File: src/rtl/mesh_router_rr.sv
// mesh_router_rr: four-port (N/E/S/W) mesh router with row-first routing, round-robin
// input arbitration that skips blocked inputs, broadcast, self-address drop counting.
//
// state | meaning
// IDLE  | scan inputs from rr, latch the first one whose target(s) have room
// XFER  | pop granted input, push latched packet into target FIFO(s) or count a drop
module mesh_router_rr #(
  parameter int         PCKG_SZ    = 40,
  parameter int         FIFO_DEPTH = 4,
  parameter int         ID_R       = 1,
  parameter int         ID_C       = 1,
  parameter int         ROWS       = 4,
  parameter int         COLUMNS    = 4,
  parameter logic [7:0] BDCST      = 8'hFF
) (
  input  logic               clk,
  input  logic               rst,
  input  logic [PCKG_SZ-1:0] in_data [4],
  input  logic [3:0]         in_pndng,
  output logic [3:0]         in_pop,
  output logic [PCKG_SZ-1:0] out_data [4],
  output logic [3:0]         out_pndng,
  input  logic [3:0]         out_pop,
  output logic [7:0]         drop_cnt
);

  localparam int PW = $clog2(FIFO_DEPTH);
  localparam int CW = $clog2(FIFO_DEPTH + 1);

  localparam logic [0:0] IDLE = 1'b0;
  localparam logic [0:0] XFER = 1'b1;

  if (PCKG_SZ < 16 || FIFO_DEPTH < 2 || ID_R < 1 || ID_R > ROWS ||
      ID_C < 1 || ID_C > COLUMNS) begin : g_bad_cfg
    $error("mesh_router_rr: illegal parameter set");
  end

  // Target mask per packet; an all-zero mask means the packet is addressed here and dropped.
  function automatic logic [3:0] route(input logic [PCKG_SZ-1:0] d, input logic [1:0] src);
    logic [3:0] dr;
    logic [3:0] dc;
    dr = d[PCKG_SZ-1 -: 4];
    dc = d[PCKG_SZ-5 -: 4];
    if (d[PCKG_SZ-1 -: 8] == BDCST) route = ~(4'b0001 << src);
    else if (dr < 4'(ID_R))         route = 4'b0001;
    else if (dr > 4'(ID_R))         route = 4'b0100;
    else if (dc > 4'(ID_C))         route = 4'b0010;
    else if (dc < 4'(ID_C))         route = 4'b1000;
    else                            route = 4'b0000;
  endfunction

  function automatic logic [PW-1:0] next_ptr(input logic [PW-1:0] p);
    next_ptr = (p == PW'(FIFO_DEPTH - 1)) ? '0 : p + PW'(1);
  endfunction

  logic [0:0]         state;
  logic [1:0]         rr;
  logic [1:0]         g;
  logic [PCKG_SZ-1:0] dat;
  logic [3:0]         mask;

  logic [PCKG_SZ-1:0] mem    [4][FIFO_DEPTH];
  logic [PW-1:0]      wr_ptr [4];
  logic [PW-1:0]      rd_ptr [4];
  logic [CW-1:0]      cnt    [4];

  logic [3:0] tgt [4];
  logic [3:0] full;
  logic [3:0] qual;
  logic [3:0] push;
  logic [3:0] pop_ok;
  logic       hit;
  logic [1:0] pick;
  logic [1:0] idx;

  always_comb begin
    for (int p = 0; p < 4; p++) begin
      full[p] = (cnt[p] == CW'(FIFO_DEPTH));
    end
    for (int p = 0; p < 4; p++) begin
      tgt[p]  = route(in_data[p], 2'(p));
      qual[p] = in_pndng[p] && ((tgt[p] & full) == 4'b0000);
    end
  end

  always_comb begin
    hit  = 1'b0;
    pick = rr;
    idx  = rr;
    for (int i = 0; i < 4; i++) begin
      idx = rr + 2'(i);
      if (!hit && qual[idx]) begin
        hit  = 1'b1;
        pick = idx;
      end
    end
  end

  always_ff @(posedge clk or posedge rst) begin
    if (rst) begin
      state    <= IDLE;
      rr       <= '0;
      g        <= '0;
      dat      <= '0;
      mask     <= '0;
      drop_cnt <= '0;
    end else begin
      case (state)
        IDLE: begin
          if (hit) begin
            g     <= pick;
            dat   <= in_data[pick];
            mask  <= tgt[pick];
            state <= XFER;
          end
        end
        XFER: begin
          rr    <= g + 2'd1;
          state <= IDLE;
          if (mask == 4'b0000 && drop_cnt != 8'hFF) drop_cnt <= drop_cnt + 8'd1;
        end
        default: state <= IDLE;
      endcase
    end
  end

  // in_pop comes only from registers, so a reset during XFER withdraws it at once.
  assign in_pop = (state == XFER) ? (4'b0001 << g) : 4'b0000;
  assign push   = (state == XFER) ? mask : 4'b0000;
  assign pop_ok = out_pop & out_pndng;

  always_ff @(posedge clk or posedge rst) begin
    if (rst) begin
      for (int q = 0; q < 4; q++) begin
        wr_ptr[q] <= '0;
        rd_ptr[q] <= '0;
        cnt[q]    <= '0;
      end
    end else begin
      for (int q = 0; q < 4; q++) begin
        if (push[q])   wr_ptr[q] <= next_ptr(wr_ptr[q]);
        if (pop_ok[q]) rd_ptr[q] <= next_ptr(rd_ptr[q]);
        case ({push[q], pop_ok[q]})
          2'b10:   cnt[q] <= cnt[q] + CW'(1);
          2'b01:   cnt[q] <= cnt[q] - CW'(1);
          default: cnt[q] <= cnt[q];
        endcase
      end
    end
  end

  // Storage is not reset; out_data is masked while a FIFO is empty.
  always_ff @(posedge clk) begin
    for (int q = 0; q < 4; q++) begin
      if (push[q]) mem[q][wr_ptr[q]] <= dat;
    end
  end

  always_comb begin
    for (int q = 0; q < 4; q++) begin
      out_pndng[q] = (cnt[q] != '0);
      out_data[q]  = (cnt[q] != '0) ? mem[q][rd_ptr[q]] : '0;
    end
  end

endmodule

File: config.mk
export PLATFORM = asap7
export DESIGN_NAME = mesh_router_rr
export DESIGN_NICKNAME = d
export VERILOG_FILES = /design/src/rtl/mesh_router_rr.sv
export SDC_FILE = /design/constraint.sdc
export NUM_CORES = 1
export LEC_CHECK = 0
export BUFFER_PORTS_ARGS = -buffer_cell BUFx2_ASAP7_75t_R
export CAP_MARGIN = 25
export CORE_MARGIN = 1.5
export CORE_UTILIZATION = 60
export CORNER = TC
export CTS_CLUSTER_DIAMETER = 30
export DETAILED_ROUTE_END_ITERATION = 10
export PLACE_DENSITY = 0.81
export SLEW_MARGIN = 10
export SYNTH_ARGS = -nofsm -noshare
export SYNTH_HDL_FRONTEND = slang
export SYNTH_SLANG_ARGS = --single-unit
File: constraint.sdc
# times in ps, capacitances in fF
create_clock -name clk -period 470 [get_ports clk]
set_clock_uncertainty 15 [all_clocks]
set_input_delay 94 -clock clk [delete_from_list [all_inputs] [get_ports clk]]
set_output_delay 94 -clock clk [all_outputs]
set_load 1 [all_outputs]
==> impl_metrics.toml, run 1 <==
[sta]
slew_headroom = 0.209
timing.final.ws_setup_ps = -1.55
fin_crit_sh = 1.00
hold_ws_ps = 8.26
hold_viol = 0
rsz0062_at_grt = "true"
max_slew.worst_pin.slew_ps = 253
finalMaxSlewViolations = 0
setup_violations = 1
fmax_mhz = 2120
fin_crit_ps = 472

[layout]
stdcell_count = 4533
fin_nets = 4402
drive_above_1_share = 0.431
fin_util = 0.657
area_growth_pct = 8.09
antenna_cells = 0

[logic_synthesis]
synthAdderAreaFrac = 0
synth_common_cells = "NAND2x1 (699), DFFHQNx1 (640), OA21x2 (485)"
synthesis.area_um2 = 522
yosys.area_share.simple = 0.208
yosys.area.top_type_share = 0.357
synth.yosys.seq_area_share = 0.419
ys_seq_elements = 725
ys_warn_count = 1
postSynthAreaPerCell_um2 = 0.130
ys.flop_type = "DFFHQNx1"
synth-xor-area-share = 0.0123
synth_cell_types = 41
synth_comb_area_leader = "compound AO/OA/AOI/OAI gates"
synthTopCellsByArea = "DFFHQNx1 (36%), NAND2x1 (12%), OA21x2 (9.5%), OA211x2 (8.2%), AOI21x1 (7.2%)"
synth_compound_area_frac = 0.277
synth_async_sr_flop_share = 0.117
synth_top_area_cell = "DFFHQNx1"
postSynthCellCount = 4028
yosysMostFrequentCell = "NAND2x1"

[worst_setup_path]
path_max_fanout = 80
cp.required_ps = 361
cp_top_family = "buffers and inverters"
path_cells = "BUFx8 -> NAND2x1 -> OA211x2 -> OA21x2 -> BUFx2"
end_kind = "primary output"
timing.rr.start = "cnt[3]$_DFFE_PP0P_"
critPathKind = "reg2out"
r2r_cells = 11
reg2reg_slack_ps = 16
startpoint_type = "flip-flop"
crit-reg2reg-capture = "dat[14]$_DFFE_PP0P_"
critPathMaxStageDelay_ps = 66
arrival_ps = 363
crit_slowest_cell = "DFFASRHQNx1"
cp_num_buf_inv = 2

[clock_network]
numCtsBuffers = 39
cts.clk_slew.worst_paths_ps = 18
cts.htree.levels = 2
clock-sinks = 725
cts_root_buffer = "BUFx8"
clk_latency_ps = 100
cts_tree = "done"
clk_path_buf_depth = 3

[route]
first_pass_iters = 4
drcViolationCount = 0
drt_iter0_drc = 913
viasPerCell = 7.79
num_vias = 35300
detail-route-antenna-nets = 0
wl_mm = 11.1
wl_per_cell_um = 2.45

[power]
power_density_nw_per_um2 = 19100
p_int_mw = 6.89
p_clk_frac = 0.128
comb_power_share = 0.479
p_switching_mw = 3.88
peakVddDrop_v = 0.00787
leakage_nw = 489
power_frac_seq = 0.393
p_total_mw = 10.8
swShare = 0.360

[placed_design]
place_inst = 4440
port_buffers = 345
gp_congestion = 0.571
hpwlAfterDp_mm = 7.49

[hold_path]
hold_path.class = "in2async"

[global_routing]
grt_overflow = 0
grt_pass1_wl_mm = 16.8
grt_start_max_net_pins = 131
first_global_vias = 31500
grt.total_usage = 0.120

[floorplan]
core_area_um2 = 860
die_h_um = 32.5
dieArea_um2 = 1060
pin_count = 346
start_util = 0.607
dieWidth_um = 32.5
placementRows = 108

[status]
violations = "setup timing"
status = "complete, but fails checks"

[flow_run]
drv_cap = 0
## tightest hold or removal path, stage by stage
cell and delay, ps:
BUFx2 15, BUFx2 19, INVx3 29
## worst max path at each step
stage / from / endpoint / slack (ps) / depth (start not counted)
floorplan: in_data[72] / dat[15]$_DFFE_PP0P_ / 39 / 10
global placement: in_data[39] / dat[12]$_DFFE_PP0P_ / 3 / 11
detailed placement: in_data[39] / dat[18]$_DFFE_PP0P_ / -2 / 11
CTS: cnt[6]$_DFFE_PP0P_ / out_data[96] / 0.4 / 5
global route: rd_ptr[6]$_DFFE_PP0P_ / out_data[138] / -0.7 / 5
finish: rd_ptr[2]$_DFFE_PP0P_ / out_data[75] / -2 / 5
## stage by stage
step | worst slack, ps | cell area, um^2 | setup TNS, ps
after floorplan | 38.9 | 526 | 0
after global placement | 2.62 | 541 | 0
after detailed placement | -1.97 | 541 | -7.75
after CTS | 0.436 | 559 | 0
after global routing | -0.689 | 564 | -0.689
final | -1.55 | 564 | -1.55
## layer usage
metal  vias up  global-route usage  routed length, um
M7           -                   0                  0
M5           2              0.0143                180
M1       13600                   -                  -
M2       19400               0.288               4310
M3        2147               0.243               5290
M4         204              0.0402               1350
M6           0                   0                  0
## area by class of cell
cell class / instances / area (um^2)
clock inverters: 9 / 0.991
multi-input cells: 2562 / 261
flip-flops and latches: 725 / 219
clock buffers: 62 / 16.3
tie cells: 85 / 3.72
well taps: 271 / 7.90
inverters: 367 / 16.1
repair buffers: 452 / 39.6
fillers: 4466 / 295
## cell families (layout without fill, tap and decap cells)
group,count (synthesis),after routing
AND/OR/NAND/NOR,1228,1228
other,1,85
AO/OA/AOI/OAI,1294,1294
XOR/XNOR,40,40
flip-flops,725,725
buffers and inverters,740,890
## placed cells by master, fill, tap and decap left out, drive strengths merged
cell type and instances:
OA31 1, TIEHI 85, OR2 12, AOI221 1, OR5 3, OA33 1, AO221 44, XOR2 5
AND5 1, AND3 59, INV 375, DFFASRHQN 85, NOR3 7, AND4 9, BUF 514, AND2 370
AO22 2, AO21 55, XNOR2 35, NAND2 701, AO211 3, AOI21 322, NOR2 25, OA22 1
OA211 367, DFFHQN 640, OA21 485, AOI22 1, OR4 11, AO32 4, AOI211 4, OR3 30
OAI21 3, CKINVDC 1
## what timing repair did
item                       4_1_cts  5_1_grt
setup buffers                    1        6
hold buffers                     1        0
setup endpoints to repair       86      122
gates resized for setup          7       47
cloned                           0       13
pin swaps                        1       14
hold endpoints to repair        27        0
## power groups by stage
stage                     logic [mW]  clock network (mW)  registers (mW)
after floorplan                 4.46                   0            3.88
after global placement          4.97                   0            4.27
after detailed placement        5.02                   0            4.28
after CTS                       5.04                1.39            4.22
after global routing            5.42                1.43            4.28
final                           5.16                1.38            4.23
## flip-flops by register name, summed over array words and instances (netlist names)
name,cells
mem,640
state,1
g,2
rd_ptr,8
wr_ptr,8
dat,40
rr,2
drop_cnt,8
mask,4
cnt,12
Note: power is estimated with default switching activity, not from simulation.
==> inputs of run 2 (changes only) <==
BUFFER_PORTS_ARGS = -buffer_cell BUFx4_ASAP7_75t_R   (was -buffer_cell BUFx2_ASAP7_75t_R)
==> impl_metrics.toml, run 2 (synthesis gave the netlist of run 1 again) <==
[global_routing]
grt_overflow = 0
grt_start_max_net_pins = 123
first_global_vias = 31400
grt.total_usage = 0.121
grt_pass1_wl_mm = 16.9

[flow_run]
drv_cap = 0

[worst_setup_path]
timing.rr.start = "cnt[3]$_DFFE_PP0P_"
startpoint = "rd_ptr[2]$_DFFE_PP0P_"
cp.required_ps = 361
startpoint_type = "flip-flop"
path_max_fanout = 82
arrival_ps = 372
end_kind = "primary output"
critPathKind = "reg2out"

[clock_network]
clock-sinks = 725
clk_path_buf_depth = 3
cts_tree = "done"
cts.clk_slew.worst_paths_ps = 19
clk_latency_ps = 99
cts.htree.levels = 2
numCtsBuffers = 38
cts_root_buffer = "BUFx8"

[route]
wl_per_cell_um = 2.44
drt_iter0_drc = 894
viasPerCell = 7.77
first_pass_iters = 5
num_vias = 35200
wl_mm = 11.0
drcViolationCount = 0
detail-route-antenna-nets = 0

[placed_design]
place_area_um2 = 552
port_buffers = 345
gp_congestion = 0.573
hpwlAfterDp_mm = 7.48

[layout]
multiInputGateArea_um2 = 260
regArea_um2 = 219
drive_above_1_share = 0.426
area_growth_pct = 9.22
layout_common_cells = "NAND2x1 (695), DFFHQNx1 (640), OA21x2 (485), AND2x2 (370), OA211x2 (367)"
largest_reg_flops = 640
fill_cells = 4403
fin_nets = 4396
antenna_cells = 0
fin_area_um2 = 570
final_common_cell = "NAND2x1"

[hold_path]
hold_path.class = "in2async"

[sta]
timing.final.ws_setup_ps = -11.2
finalMaxSlewViolations = 0
fin_crit_sh = 1.02
fmax_mhz = 2080
fin_crit_ps = 481
max_slew.worst_pin.slew_ps = 218
hold_ws_ps = 7.87
setup_violations = 14
setup-tns-final_ps = -66.3
slew_headroom = 0.318
rsz0062_at_grt = "true"
hold_viol = 0

[status]
status = "complete, but fails checks"
violations = "setup timing"

[floorplan]
pin_count = 346
core_area_um2 = 860
placementRows = 108
start_util = 0.607
dieArea_um2 = 1060
dieWidth_um = 32.5
die_h_um = 32.5

[power]
p_total_mw = 10.9
leakage_nw = 501
power_density_nw_per_um2 = 19100
peakVddDrop_v = 0.00836
-- run 2: cell count changes in the layout (fill, tap and decap cells not counted), sizes merged --
cell,change
BUF,-4
CKINVDC,-1
INV,-1
-- run 2: path summary, 6_finish.rpt --
kind | slack (ps) | depth (start not counted) | end
worst max-delay path | -11 | 5 | out_data[53]
worst min-delay path | 8 | 2 | dat[6]$_DFFE_PP0P_
worst max register to register | 11 | 11 | dat[15]$_DFFE_PP0P_
worst min register to register | 38 | 1 | mem[1][156]$_DFFE_PP_
max in group asynchronous | 324 | 3 | cnt[8]$_DFFE_PP0P_
min in group clk | 36 | 3 | dat[21]$_DFFE_PP0P_
-- run 2: timing repair --
action	CTS	global route
gates resized for setup	5	10
setup buffers	4	8
hold buffers	0	0
pin swaps	1	1
setup endpoints to repair	97	127
-- run 2: final cells by class --
cell class              count  area share
clock inverters             7     0.00102
clock buffers              63      0.0277
tie cells                  85     0.00652
multi-input cells        2562       0.455
inverters                 367      0.0283
repair buffers            447      0.0835
well taps                 271      0.0139
flip-flops and latches    725       0.384
-- run 2: through the flow --
stage                     utilization  worst slack (ps)  std cells
final                           0.663             -11.2       4527
after global routing            0.663             -6.96       4527
after CTS                       0.662              1.96       4519
after detailed placement        0.642             -8.55       4445
after global placement          0.642             -4.14       4445
after floorplan                     -              38.9       4112
-- run 2: power breakdown --
group	internal (mW)	switching (mW)	leakage [nW]
Sequential	3.36	0.856	160
Clock	0.703	0.633	24.9
Combinational	3.02	2.34	317
-- run 2: metal layers --
metal	part of all wire	vias to the layer above	wire length, um	GRT usage
M1	-	13600	-	-
M2	0.39	19400	4280	0.286
M3	0.48	1960	5250	0.244
M4	0.12	205	1330	0.0443
M5	0.015	4	168	0.0134
M6	0.00018	0	2	0
M7	0	-	0	0
-- run 2: critical path: stages, from the launching register on --
cell,delay (ps)
DFFASRHQNx1,68
BUFx10,40
NAND2x1,40
OA211x2,34
OA21x2,23
BUFx4,23
==> inputs of run 3 (changes only) <==
ABC_AREA = 1   (was default)
BUFFER_PORTS_ARGS = -buffer_cell BUFx2_ASAP7_75t_R   (was -buffer_cell BUFx4_ASAP7_75t_R)
==> impl_metrics.toml, run 3 <==
[power]
power_density_nw_per_um2 = 22500
leakage_nw = 446
p_total_mw = 12.8
peakVddDrop_v = 0.00787

[layout]
fin_nets = 4505
fin_util = 0.668
area_growth_pct = 10.6
drive_above_1_share = 0.185
fin_area_um2 = 570
layout_common_cells = "AO21x1 (1292), NOR2x1 (704), DFFHQNx1 (640), BUFx2 (352), AOI21x1 (270)"
antenna_cells = 0
largest_reg_flops = 640
fill_cells = 4472
final_common_cell = "AO21x1"
stdcell_count = 4636

[logic_synthesis]
ys_warn_count = 1
ys_seq_elements = 725
postSynthAreaPerCell_um2 = 0.129
postSynthCellCount = 4004
synth_common_cells = "AO21x1 (1293), NOR2x1 (707), DFFHQNx1 (640)"
synthesis.area_um2 = 516
synth.yosys.seq_area_share = 0.424
yosys.area.top_type_share = 0.362
synth_cell_types = 29
synthTopCellsByArea = "DFFHQNx1 (36%), AO21x1 (22%), NOR2x1 (12%), DFFASRHQNx1 (6.2%), AOI21x1 (6.1%)"
synth_top_area_cell = "DFFHQNx1"
ys.flop_type = "DFFHQNx1"
synth_async_sr_flop_share = 0.117
yosysMostFrequentCell = "AO21x1"

[sta]
finalMaxSlewViolations = 0
fmax_mhz = 2050
setup-tns-final_ps = -413
timing.final.ws_setup_ps = -17.3
hold_ws_ps = 8.56
fin_crit_ps = 487
slew_headroom = 0.351
hold_viol = 0
max_slew.worst_pin.slew_ps = 208
setup_violations = 44
fin_crit_sh = 1.04
rsz0062_at_grt = "true"

[placed_design]
port_buffers = 345
gp_congestion = 0.583
place_inst = 4529
place_area_um2 = 547
pre_cts_ws_ps = -53.3
hpwlAfterDp_mm = 7.88

[status]
violations = "setup timing"
status = "complete, but fails checks"

[clock_network]
cts.htree.levels = 2
clk_path_buf_depth = 3
clk_latency_ps = 100
cts_tree = "done"
cts_root_buffer = "BUFx8"
numCtsBuffers = 39
cts.clk_slew.worst_paths_ps = 18
clock-sinks = 725

[global_routing]
first_global_vias = 32400
grt_start_max_net_pins = 81
grt_pass1_wl_mm = 17.5
grt_overflow = 0
grt.total_usage = 0.127

[route]
first_pass_iters = 4
wl_per_cell_um = 2.48
detail-route-antenna-nets = 0
wl_mm = 11.5
viasPerCell = 7.87
drcViolationCount = 0
drt_iter0_drc = 931
num_vias = 36500

[floorplan]
core_area_um2 = 853
dieWidth_um = 32.3
start_util = 0.604
die_h_um = 32.3
pin_count = 346
dieArea_um2 = 1040
placementRows = 108

[worst_setup_path]
startpoint_type = "flip-flop"
critPathKind = "reg2reg"
end_kind = "flip-flop"
path_max_fanout = 7
arrival_ps = 547
cp.required_ps = 530

[hold_path]
hold_path.class = "in2async"

[flow_run]
drv_cap = 0
run 3: cell count changes after synthesis, sizes merged, moves of 242 or more:
cell / previous run / this run
NAND2: 701 / 103
NOR2: 25 / 711
AND2: 370 / 59
OA211: 367 / 0
OA21: 485 / 38
AO21: 55 / 1293
INV: 367 / 125
run 3: worst max-delay path, stage by stage (launching register included):
cell and delay (ps):
DFFASRHQNx1 67, AND2x4 29, NAND2x2 22, NOR2x1 21, NOR2x1 16, NAND2x1 16, OAI21x1 27, INVx2 15
OAI21x1 15, NAND2x1 19, NAND2x1 21, NOR3x1 26, NOR2x1 24, OAI21x1 16, NAND2x2 27, BUFx6f 27
BUFx12f 20, OAI21x1 16, AOI21x1 13
run 3: area by class of cell:
cell class,instances,area [um^2],area share
tap,271,7.90,0.0139
multi-input combinational,2790,265,0.465
timing repair inverter,1,0.0583,0.000102
timing repair buffer,568,51.7,0.0906
inverter,125,5.79,0.0102
sequential,725,219,0.384
tie,85,3.72,0.00652
clock inverter,5,0.656,0.00115
clock buffer,66,16.4,0.0288
run 3: cells by family after synthesis:
group,Yosys count,synth area share
AOI/OAI and AO/OA,1738,0.319
xor gates and xnor gates,27,0.00840
buffers and inverters,488,0.0633
DFF,725,0.424
and+or+nand+nor,1025,0.185
other,1,0.0000848
run 3: worst paths after layout:
path,depth (start not counted),slack (ps),to,startpoint
setup / recovery,18,-17,dat[8]$_DFFE_PP0P_,cnt[10]$_DFFE_PP0P_
hold / removal,3,9,rr[0]$_DFFE_PP0P_,rst
setup reg to reg,18,-17,dat[8]$_DFFE_PP0P_,cnt[10]$_DFFE_PP0P_
hold reg to reg,1,42,drop_cnt[7]$_DFFE_PP0P_,drop_cnt[7]$_DFFE_PP0P_
max in group asynchronous,4,324,drop_cnt[4]$_DFFE_PP0P_,rst
min in group clk,4,15,dat[3]$_DFFE_PP0P_,in_data[43]
run 3: per-layer routing:
layer / wire, um / global-route usage / vias up
M3: 5510 / 0.255 / 2353
M1: - / - / 14000
M7: 0 / 0 / -
M6: 0 / 0 / 0
M2: 4340 / 0.308 / 19900
M4: 1420 / 0.0395 / 245
M5: 247 / 0.0171 / 2
run 3: repair_timing:
| item | CTS | global route |
|---|---|---|
| gates resized for setup | 41 | 28 |
| hold endpoints to repair | 17 | 0 |
| cloned | 4 | 5 |
| setup buffers | 6 | 20 |
| hold buffers | 1 | 0 |
| pin swaps | 26 | 28 |
| setup endpoints to repair | 136 | 123 |
run 3: power breakdown:
group          internal, mW  leakage (nW)  switching, mW
logic                  3.46           258           3.75
registers              3.60           162          0.669
clock network         0.730          25.8          0.633
